### config.mk
export PLATFORM = ihp-sg13g2
export DESIGN_NAME = serial_word_ring_flat
export DESIGN_NICKNAME = d
export VERILOG_FILES = /design/src/rtl/serial_word_ring_if.sv /design/src/rtl/serial_word_ring.sv /design/src/flat_wrapper.sv
export SDC_FILE = /design/constraint.sdc
export NUM_CORES = 1
export LEC_CHECK = 0
export BUFFER_PORTS_ARGS = -buffer_cell sg13g2_buf_4
export CAP_MARGIN = 10
export CORE_MARGIN = 24
export CORE_UTILIZATION = 55
export CTS_CLUSTER_DIAMETER = 80
export DETAILED_ROUTE_END_ITERATION = 10
export GPL_ROUTABILITY_DRIVEN = 0
export PLACE_DENSITY = 0.73
export SYNTH_ARGS = -nofsm -noshare
export SYNTH_HDL_FRONTEND = slang
export SYNTH_SLANG_ARGS = --single-unit
### constraint.sdc
create_clock -name clk -period 1.68 [get_ports clk]
set_clock_uncertainty 0.1 [all_clocks]
set_input_delay 0.336 -clock clk [delete_from_list [all_inputs] [get_ports clk]]
set_output_delay 0.336 -clock clk [all_outputs]
set_load 0.05 [all_outputs]
### src/rtl/serial_word_ring_if.sv
`default_nettype none
// ============================================================================
//  Module      : serial_word_ring_if
//  Description : Serial bit-in / word-out bus of the serial_word_ring block.
//                The master drives serial data and control, and the slave (the
//                ring) returns the current word, word index, strobe and bit
//                position.
//  Revision    : 1.0 - initial release
// ============================================================================
interface serial_word_ring_if #(
  parameter int WORD_W = 8,
  parameter int IDX_W  = 5
);
  localparam int BC_W = $clog2(WORD_W);

  logic              write;
  logic              din;
  logic              hold;
  logic              frame;
  logic [WORD_W-1:0] dout;
  logic [IDX_W-1:0]  word_idx;
  logic              word_strobe;
  logic [BC_W-1:0]   bit_cnt;

  modport master (
    output write, din, hold, frame,
    input  dout, word_idx, word_strobe, bit_cnt
  );

  modport slave (
    input  write, din, hold, frame,
    output dout, word_idx, word_strobe, bit_cnt
  );
endinterface
`default_nettype wire

### src/rtl/serial_word_ring.sv
`default_nettype none
// ============================================================================
//  Module      : serial_word_ring
//  Description : Serial-loaded circular word memory. Bits enter LSB-first into
//                working slot W[1]. On the last bit position the completed
//                word moves to W[0] (dout) and the whole ring rotates by one
//                word. Supports hold, frame resync, word index and strobe.
//                Optional macro RING_CLEAR_EN: reset also clears ring contents.
//                Without it, only the counters and the strobe are reset.
//  Revision    : 1.0 - initial release
// ============================================================================
module serial_word_ring #(
  parameter int WORD_W     = 8,
  parameter int WORD_COUNT = 20,
  parameter int IDX_W      = 5
) (
  input  wire logic         clk,
  input  wire logic         reset,
  serial_word_ring_if.slave bus
);

  localparam int                BC_W     = $clog2(WORD_W);
  localparam logic [BC_W-1:0]   BC_LAST  = BC_W'(WORD_W - 1);
  localparam logic [BC_W-1:0]   BC_ONE   = BC_W'(1);
  localparam logic [IDX_W-1:0]  IDX_LAST = IDX_W'(WORD_COUNT - 1);
  localparam logic [IDX_W-1:0]  IDX_ONE  = IDX_W'(1);

  logic [WORD_W-1:0] ring_q [WORD_COUNT];
  logic [WORD_W-1:0] ring_d [WORD_COUNT];
  logic [BC_W-1:0]   bit_cnt_q, bit_cnt_d;
  logic [IDX_W-1:0]  idx_q, idx_d;
  logic              strobe_q, strobe_d;

  logic [BC_W-1:0]   w_eff_pos;
  logic              w_shift_bit;
  logic [WORD_W-1:0] w_shifted_word;
  logic              w_rotate;

  // frame restarts the word at bit 0; partial bits already in W[1] stay put
  assign w_eff_pos      = bus.frame ? '0 : bit_cnt_q;
  assign w_shift_bit    = bus.write ? bus.din : ring_q[1][0];
  assign w_shifted_word = {w_shift_bit, ring_q[1][WORD_W-1:1]};
  assign w_rotate       = (w_eff_pos == BC_LAST);

  // next state: shift into the working slot, or complete the word and rotate
  always_comb begin
    ring_d    = ring_q;
    bit_cnt_d = bit_cnt_q;
    idx_d     = idx_q;
    strobe_d  = 1'b0;
    if (!bus.hold) begin
      if (w_rotate) begin
        ring_d[0] = w_shifted_word;
        for (int k = 1; k < WORD_COUNT - 1; k++) begin
          ring_d[k] = ring_q[k+1];
        end
        ring_d[WORD_COUNT-1] = ring_q[0];
        bit_cnt_d = '0;
        idx_d     = (idx_q == IDX_LAST) ? '0 : idx_q + IDX_ONE;
        strobe_d  = 1'b1;
      end else begin
        ring_d[1] = w_shifted_word;
        bit_cnt_d = w_eff_pos + BC_ONE;
      end
    end
  end

  // counters and strobe always take the asynchronous reset
  always_ff @(posedge clk or posedge reset) begin
    if (reset) begin
      bit_cnt_q <= '0;
      idx_q     <= '0;
      strobe_q  <= 1'b0;
    end else begin
      bit_cnt_q <= bit_cnt_d;
      idx_q     <= idx_d;
      strobe_q  <= strobe_d;
    end
  end

`ifdef RING_CLEAR_EN
  // ring storage, cleared together with the counters
  always_ff @(posedge clk or posedge reset) begin
    if (reset) begin
      for (int k = 0; k < WORD_COUNT; k++) begin
        ring_q[k] <= '0;
      end
    end else begin
      ring_q <= ring_d;
    end
  end
`else
  // ring storage without reset: contents are preserved while reset is held
  always_ff @(posedge clk) begin
    if (!reset) begin
      ring_q <= ring_d;
    end
  end
`endif

  assign bus.dout        = ring_q[0];
  assign bus.word_idx    = idx_q;
  assign bus.word_strobe = strobe_q;
  assign bus.bit_cnt     = bit_cnt_q;

endmodule
`default_nettype wire

### src/flat_wrapper.sv
// flat-port wrapper written by rule: the top's interface ports become plain ports
module serial_word_ring_flat 
#(
  parameter int WORD_W     = 8,
  parameter int WORD_COUNT = 20,
  parameter int IDX_W      = 5
)
  (clk, reset, bus_write, bus_din, bus_hold, bus_frame, bus_dout, bus_word_idx, bus_word_strobe, bus_bit_cnt);
  serial_word_ring_if #(.WORD_W(WORD_W), .IDX_W(IDX_W)) bus_i ();
  input  wire logic clk;
  input  wire logic reset;
  input wire logic [$bits(bus_i.write)-1:0] bus_write;
  input wire logic [$bits(bus_i.din)-1:0] bus_din;
  input wire logic [$bits(bus_i.hold)-1:0] bus_hold;
  input wire logic [$bits(bus_i.frame)-1:0] bus_frame;
  output wire logic [$bits(bus_i.dout)-1:0] bus_dout;
  output wire logic [$bits(bus_i.word_idx)-1:0] bus_word_idx;
  output wire logic [$bits(bus_i.word_strobe)-1:0] bus_word_strobe;
  output wire logic [$bits(bus_i.bit_cnt)-1:0] bus_bit_cnt;
  assign bus_i.write = bus_write;
  assign bus_i.din = bus_din;
  assign bus_i.hold = bus_hold;
  assign bus_i.frame = bus_frame;
  assign bus_dout = bus_i.dout;
  assign bus_word_idx = bus_i.word_idx;
  assign bus_word_strobe = bus_i.word_strobe;
  assign bus_bit_cnt = bus_i.bit_cnt;
  serial_word_ring #(.WORD_W(WORD_W), .WORD_COUNT(WORD_COUNT), .IDX_W(IDX_W)) u_core (.clk(clk), .reset(reset), .bus(bus_i));
endmodule
==> results_dict.tcl, run 1 <==
set metrics [dict create \
    outcome "finished with violations" \
    violations "fanout limit" \
    cts-root-buf "buf_8" \
    synthesis.area_um2 12400 \
    critical_path_class "flip-flop to flip-flop" \
    fin_ws_ns 0.288 \
    crit_required_ns 1.83 \
    p_int_mw 8.61 \
    grt_max_degree 17 \
    ctsHoldBuffers 0 \
    postLayoutCellArea_um2 15100 \
    wl_metal2_um 7570 \
    cts_made_buffers 49 \
    yosysTopAreaCellShare_pct 66.8 \
    clk_pin_slew_ns 0.03 \
    grt_remaining_overflow 0 \
    p_clk_share_pct 40.5 \
    grt_pass1_wl_um 23400 \
    synthToLayoutAreaGrowth_pct 21.7 \
    synthCells 404 \
    hpwl_um 9970 \
    synth.distinct_cells 21 \
    rsz0062_at_grt "false" \
    top_layer_used "Metal4" \
    ios 23 \
    drc 0 \
    hold_viol_final 0 \
    dp_slack_ns 0.118 \
    cap_violations 0 \
    drv_slew 0 \
    drive_gt1_share_pct 14.1 \
    grt_pass1_vias 3777 \
    min-delay-path-class "primary input to flip-flop" \
    p_seq_share_pct 56.2 \
    cts.sinks 169 \
    end_kind "flip-flop" \
    synth_area_leaders "dfrbpq_1 67%, mux2_1 25%, buf_16 3.3%, buf_8 1.5%, buf_1 0.64%" \
    worstMarginPinSlew_ns 0.276 \
    grt_antenna_before_repair 0 \
    power_frac_comb_pct 3.2 \
    maxSlewHeadroom_pct 89.0 \
    avgViaCountPerCell 5.15 \
    drt_iter0_drc 112 \
    post_cts_resized 0 \
    drv_fanout 1 \
    leakagePower_nw 558 \
    wl_metal4_um 182 \
    synth_most_common_cell "mux2_1" \
    start_util_pct 56.1 \
    ys_seq_area_share_pct 66.8 \
    dieArea_um2 39200 \
    drtAntennaViolNets 0 \
    post_drt_wl_per_cell_um 22.0 \
    synth_common_cells "170 x mux2_1, 169 x dfrbpq_1, 11 x buf_1, 9 x buf_16, 8 x buf_8" \
    die_height_um 198 \
    wl_um 14300 \
    critPathLaunchType "flip-flop" \
    grtUsageTotal_pct 5.17 \
    htreeDepth 5 \
    cts_tree "built" \
    ir_drop_v 0.00639 \
    power_density_nw_per_um2 672 \
    period_share_pct 82.8 \
    clk_latency_ns 0.37 \
    vias 3334 \
    switching_share_pct 14.9 \
    final.setup.tns_ns 0 \
    crit_fanout 8 \
    num-nets-final 646 \
    worst-endpoint-arrival_ns 1.54 \
    dpl_cell_area_um2 13500 \
    final-setup-viol-count 0 \
    clockBufferDepth 3 \
    core_um2 22100 \
    power_switching_mw 1.51 \
    final_util_pct 68.3 \
    yosysTopAreaCell "dfrbpq_1" \
    synth_warnings 1 \
    ys.flop_type "dfrbpq_1" \
    cts_setup_buffers 0 \
    portBuffers 22 \
    metal3WireLength_um 6500 \
    syn_area_per_cell_um2 30.7 \
    fmax_ghz 0.719 \
    dieWidth_um 198 \
    rows 39 \
    diodes 0 \
    ys_seq_elements 169 \
    dr.pass1.iters 4 \
    taps 0 \
    min_period_ns 1.39 \
]
path summary, 6_finish.rpt:
check | start | end | slack (ns) | cells after the start
setup / recovery | u_core.bus.bit_cnt[1] | u_core.ring_q[55] | 0.29 | 6
hold / removal | bus_hold | u_core.bus.bit_cnt[0] | 0.12 | 3
setup reg to reg | u_core.bus.bit_cnt[1] | u_core.ring_q[55] | 0.29 | 6
hold reg to reg | u_core.ring_q[133] | u_core.ring_q[141] | 0.20 | 1
max in group asynchronous | reset | u_core.bus.word_idx[4] | 1.10 | 3
min in group asynchronous | reset | u_core.bus.bit_cnt[0] | 0.14 | 2
state kept, by name, summed over array words and instances, names as in the netlist:
signal and flops:
u_core.bus.bit_cnt 3, u_core.bus.dout 8, u_core.bus.word_strobe 1, u_core.ring_q 152, u_core.bus.word_idx 5
worst max-delay path, stage by stage (launching register included):
cell      delay, ns
dfrbpq_1       0.26
nand4_1        0.20
nor2_2         0.12
buf_8          0.12
buf_2          0.14
buf_1          0.15
mux2_1         0.18
final cells by class:
type                       count  area [um^2]
multi-input combinational    199         3370
clock buffer                  49         1500
inverter                       5         27.2
sequential                   169         8280
timing repair buffer          56          677
clock inverter                 9         49.0
fill                         901         7010
tie                          160         1160
metrics by stage:
stage | std cells | hold WS, ns | power (mW)
CTS | 647 | 0.0980 | 10.2
finish | 647 | 0.124 | 10.1
global placement | 589 | 0.189 | 6.05
global route | 647 | 0.104 | 10.4
detailed placement | 589 | 0.207 | 6.06
floorplan | 563 | 0.199 | 5.97
layout by cell type (no fill, tap or decap), types with 3 or more instances in the layout:
| cell | n |
|---|---|
| a21oi_1 | 3 |
| buf_1 | 16 |
| buf_16 | 16 |
| buf_2 | 12 |
| buf_4 | 23 |
| buf_8 | 38 |
| dfrbpq_1 | 169 |
| inv_1 | 14 |
| mux2_1 | 170 |
| nand2_1 | 3 |
| nor2_1 | 3 |
| o21ai_1 | 5 |
| tiehi | 160 |
| xnor2_1 | 3 |
power groups by stage:
stage	combinational, mW	clock [mW]	sequential, mW
finish	0.325	4.11	5.69
global route	0.352	4.35	5.71
CTS	0.321	4.16	5.70
detailed placement	0.316	0	5.74
global placement	0.310	0	5.74
floorplan	0.225	0	5.74
routing by layer:
layer / track usage (%) / vias to the layer above
Metal5: 0 / -
Metal4: 0 / 0
Metal3: 8.63 / 27
Metal2: 12.5 / 1433
Metal1: - / 1874
logic make-up after synthesis:
| family | Yosys count | synth area share (%) |
|---|---|---|
| AOI/OAI and AO/OA | 8 | 0.586 |
| xor gates and xnor gates | 3 | 0.351 |
| buffers and inverters | 35 | 5.87 |
| DFF | 169 | 66.8 |
| muxes | 170 | 24.9 |
| other | 1 | 0.0586 |
| and+or+nand+nor | 18 | 1.41 |
No activity file was read; power rests on OpenSTA's default activity.
==> inputs of run 2 (changes only) <==
- clock period: 1.68 -> 1.4 ns (I/O delays scaled with it)
==> run 2 against run 1 <==
  * The flow still finishes with violations (fanout limit)
  * Die area did not move
  * Worst hold slack got worse by 0.024 ns
  * Largest power group unchanged
  * Power rose by 20%
==> results_dict.tcl, run 2 (same netlist as run 1, synthesis figures left out) <==
set metrics [dict create \
    synthToLayoutAreaGrowth_pct 24.2 \
    metal3WireLength_um 6580 \
    crit_required_ns 1.54 \
    outcome "finished with violations" \
    grt_pass1_vias 3811 \
    p_int_mw 10.4 \
    switching_share_pct 14.9 \
    final_common_cell "mux2_1" \
    rows 39 \
    min-delay-path-class "primary input to asynchronous set/reset pin" \
    wl_um 14800 \
    cts.sinks 169 \
    vias 3404 \
    wl_metal4_um 144 \
    post_cts_resized 0 \
    leakagePower_nw 556 \
    fillers 852 \
    ir_drop_v 0.00403 \
    cts_made_buffers 49 \
    wl_metal2_um 8040 \
    grt_remaining_overflow 0 \
    top_register "u_core.ring_q" \
    crit_fanout 8 \
    avgViaCountPerCell 5.23 \
    cts-root-buf "buf_8" \
    critPathLaunchType "flip-flop" \
    setup.worst_path.start "u_core.bus.bit_cnt[2]" \
    portBuffers 22 \
    power_frac_comb_pct 3.3 \
    cts_tree "built" \
    timing.rr.start "u_core.bus.bit_cnt[2]" \
    top_usage_layer "Metal2" \
    dr.pass1.iters 4 \
    clk_pin_slew_ns 0.03 \
    grt_pass1_wl_um 24200 \
    clk_latency_ns 0.37 \
    hpwl_um 10300 \
    p_clk_share_pct 40.5 \
    start_util_pct 56.1 \
    drtAntennaViolNets 0 \
    p_seq_share_pct 56.2 \
    drt_iter0_drc 138 \
    core_um2 22100 \
    ctsHoldBuffers 0 \
    drive_gt1_share_pct 15.7 \
    grt_antenna_before_repair 0 \
    rsz0062_at_grt "false" \
    grtUsagemetal2_pct 13.1 \
    end_kind "flip-flop" \
    htreeDepth 5 \
    num-nets-final 649 \
    total_power_mw 12.2 \
    layout_common_cells "170 x mux2_1, 167 x dfrbpq_1, 160 x tiehi, 51 x buf_8, 23 x buf_4" \
    post_drt_wl_per_cell_um 22.7 \
    hold_viol_final 0 \
    use_metal3_pct 8.54 \
    dieWidth_um 198 \
    critical_path_class "flip-flop to flip-flop" \
    worst-endpoint-arrival_ns 1.45 \
    ios 23 \
    dieArea_um2 39200 \
    drv_slew 0 \
    diodes 0 \
    min_period_ns 1.30 \
    drc 0 \
    period_share_pct 93.2 \
    worstMarginPinSlew_ns 0.173 \
    final.setup.tns_ns 0 \
    final-setup-viol-count 0 \
    largest_register_ffs 152 \
    grt_max_degree 17 \
    taps 0 \
    power_switching_mw 1.81 \
    grtUsageTotal_pct 5.30 \
    die_height_um 198 \
    grt_util_metal4_pct 0 \
    cts_setup_buffers 0 \
    power_density_nw_per_um2 791 \
    fmax_ghz 0.767 \
    maxSlewHeadroom_pct 93.1 \
    cap_violations 0 \
    violations "fanout limit" \
    clockBufferDepth 3 \
    drv_fanout 1 \
]
## run 2: path summary, 6_finish.rpt
check / endpoint / slack [ns] / cells after the start
worst max-delay path: u_core.ring_q[86] / 0.1 / 6
worst min-delay path: u_core.bus.bit_cnt[2] / 0.10 / 2
worst max register to register: u_core.ring_q[86] / 0.1 / 6
worst min register to register: u_core.bus.word_idx[1] / 0.20 / 1
max in group asynchronous: u_core.bus.word_idx[2] / 0.86 / 3
min in group clk: u_core.bus.bit_cnt[0] / 0.15 / 4
## run 2: worst max-delay path, stage by stage (launching register included)
cell and delay (ns):
dfrbpq_1 0.24, nand4_1 0.18, nor2_2 0.11, buf_2 0.13, buf_8 0.10, buf_2 0.12, mux2_1 0.19
## run 2: layer usage
layer / part of all wire [%] / vias up
Metal1: - / 1885
Metal2: 54 / 1501
Metal3: 45 / 18
Metal4: 0.98 / 0
Metal5: 0 / -
## run 2: cell type report
| type | instances | area, um^2 | share of cell area (%) |
|---|---|---|---|
| Timing Repair Buffer | 59 | 976 | 6.35 |
| Tie cell | 160 | 1160 | 7.55 |
| Inverter | 5 | 27.2 | 0.177 |
| Clock inverter | 9 | 49.0 | 0.318 |
| Clock buffer | 50 | 1510 | 9.83 |
| Multi-Input combinational cell | 199 | 3370 | 21.9 |
| Sequential cell | 169 | 8280 | 53.8 |
## run 2: power by group through the flow
| stage | Clock (mW) | Sequential [mW] | Combinational (mW) |
|---|---|---|---|
| 2_1_floorplan | 0 | 6.89 | 0.270 |
| 5_1_grt | 5.19 | 6.85 | 0.431 |
| 4_1_cts | 4.98 | 6.84 | 0.392 |
| 3_5_place_dp | 0 | 6.89 | 0.386 |
| 6_report | 4.93 | 6.84 | 0.398 |
| 3_3_place_gp | 0 | 6.89 | 0.381 |
## run 2: stage by stage
stage | setup slack [ns] | utilization [%] | std cells | hold WS [ns] | cell area, um^2
after floorplan | 0.0622 | - | 563 | 0.199 | 13500
after global placement | -0.0228 | 62.6 | 592 | 0.186 | 13800
after detailed placement | -0.0606 | 62.6 | 592 | 0.191 | 13800
after CTS | 0.0784 | 69.7 | 651 | 0.0800 | 15400
after global routing | 0.00807 | 69.7 | 651 | 0.0774 | 15400
final | 0.0955 | 69.7 | 651 | 0.100 | 15400
==> inputs of run 3 (changes only) <==
- PLACE_DENSITY: 0.73 -> 0.87
==> run 3 against run 2 <==
  * The flow still finishes with violations (fanout limit)
  * Worst setup slack got worse by 0.036 ns
  * Core utilization grew 0.066 points
  * Non-clock buffer count up 1
  * Routed wire length is 32% higher
  * Sequential power about the same
  * Register-to-register slack got worse by 0.04 ns
  * Fmax fell by 2.7%
  * Design area barely moved
  * Largest power group unchanged
==> results_dict.tcl, run 3 (same netlist as run 1, synthesis figures left out) <==
set metrics [dict create \
    outcome "finished with violations" \
    violations "fanout limit" \
    cts.sinks 169 \
    diodes 0 \
    largest_register_ffs 152 \
    dpl_cell_area_um2 13800 \
    avgViaCountPerCell 5.79 \
    grt_max_degree 17 \
    clk_latency_ns 0.37 \
    worstMarginPinSlew_ns 0.233 \
    dp_slack_ns -0.0274 \
    rows 39 \
    min-delay-path-class "primary input to flip-flop" \
    cts_tree "built" \
    worstPathCellList "nand4_1 -> nor2_2 -> buf_8 -> buf_16 -> buf_1 -> mux2_1" \
    grt_antenna_before_repair 0 \
    core_um2 22100 \
    final.setup.tns_ns 0 \
    layout_common_cells "170 x mux2_1, 167 x dfrbpq_1, 160 x tiehi, 55 x buf_8, 22 x buf_4" \
    leakagePower_nw 572 \
    start_util_pct 56.1 \
    cp_slowest_stage_delay_ns 0.26 \
    period_share_pct 95.8 \
    htreeDepth 5 \
    taps 0 \
    critPathLaunchType "flip-flop" \
    grtUsagemetal2_pct 19.2 \
    dieArea_um2 39200 \
    hold_viol_final 0 \
    synthToLayoutAreaGrowth_pct 24.3 \
    postLayoutCellArea_um2 15400 \
    drtAntennaViolNets 0 \
    dpl.cell_count 593 \
    clockBufferDepth 3 \
    grt_util_metal4_pct 0.0793 \
    crit_fanout 8 \
    final-setup-viol-count 0 \
    wl_um 19400 \
    drv_slew 0 \
    ir_drop_v 0.00717 \
    worst-endpoint-arrival_ns 1.49 \
    cts-root-buf "buf_8" \
    holdWs_ns 0.0721 \
    ios 23 \
    final_util_pct 69.7 \
    die_height_um 198 \
    dieWidth_um 198 \
    final_common_cell "mux2_1" \
    cap_violations 0 \
    slowest_stage "dfrbpq_1" \
    dr.pass1.iters 4 \
    grt_pass1_vias 4088 \
    post_drt_wl_per_cell_um 29.9 \
    power_density_nw_per_um2 796 \
    grtUsageTotal_pct 6.88 \
    cts_made_buffers 49 \
    hpwl_um 10800 \
    drc 0 \
    total_power_mw 12.3 \
    top_usage_layer "Metal2" \
    fin_ws_ns 0.0592 \
    top_register "u_core.ring_q" \
    end_kind "flip-flop" \
    grt_pass1_wl_um 30400 \
    vias 3771 \
    fmax_ghz 0.746 \
    num-nets-final 650 \
    drive_gt1_share_pct 15.5 \
    critical_path_class "flip-flop to flip-flop" \
    grt_remaining_overflow 0 \
    cts_setup_buffers 0 \
    clk_pin_slew_ns 0.03 \
    portBuffers 22 \
    drt_iter0_drc 180 \
    use_metal3_pct 9.41 \
    drv_fanout 1 \
    rsz0062_at_grt "true" \
    layout.cells.non_filler 651 \
    crit_required_ns 1.55 \
    min_period_ns 1.34 \
    maxSlewHeadroom_pct 90.7 \
]
run 3: changes by cell type in the layout (fill, tap and decap cells not counted):
cell and change:
buf_1 +1, buf_16 -1, buf_2 -3, buf_4 -1
buf_8 +4
run 3: area by class of cell:
cell class              count  area (um^2)
tie cells                 160         1160
clock buffers              49         1500
inverters                   5         27.2
clock inverters             9         49.0
multi-input cells         199         3370
fillers                   769         6680
repair buffers             60          998
flip-flops and latches    169         8280
run 3: timing repair:
action / 4_1_cts / 5_1_grt
setup endpoints to repair: 0 / 1
hold endpoints to repair: 0 / 0
resized for setup: 0 / 1
hold buffers: 0 / 0
run 3: report_power, final:
| part | total (mW) | internal (mW) | switching (mW) |
|---|---|---|---|
| Clock | 4.98 | 3.41 | 1.57 |
| Sequential | 6.85 | 6.75 | 0.0998 |
| Combinational | 0.423 | 0.190 | 0.233 |
| Total | 12.3 | 10.3 | 1.91 |
run 3: path summary, 6_finish.rpt:
kind / startpoint / endpoint / slack (ns) / cells after the start
max: u_core.bus.bit_cnt[2] / u_core.bus.dout[3] / 0.06 / 6
min: bus_hold / u_core.bus.bit_cnt[1] / 0.07 / 3
max reg2reg: u_core.bus.bit_cnt[2] / u_core.bus.dout[3] / 0.06 / 6
min reg2reg: u_core.bus.word_idx[1] / u_core.bus.word_idx[1] / 0.21 / 1
max in group asynchronous: reset / u_core.bus.word_idx[1] / 0.86 / 3
min in group asynchronous: reset / u_core.bus.bit_cnt[0] / 0.11 / 2
run 3: layer usage:
metal / wire, um / part of all wire [%]
Metal5: 22 / 0.11
Metal3: 7420 / 38
Metal2: 11400 / 59
Metal4: 560 / 2.9
run 3: critical path, delay by kind of cell, from the launching register on:
| family | cells | cell delay, ns |
|---|---|---|
| buf+inv | 3 | 0.33 |
| flops | 1 | 0.26 |
| mux | 1 | 0.19 |
| simple gates | 2 | 0.34 |
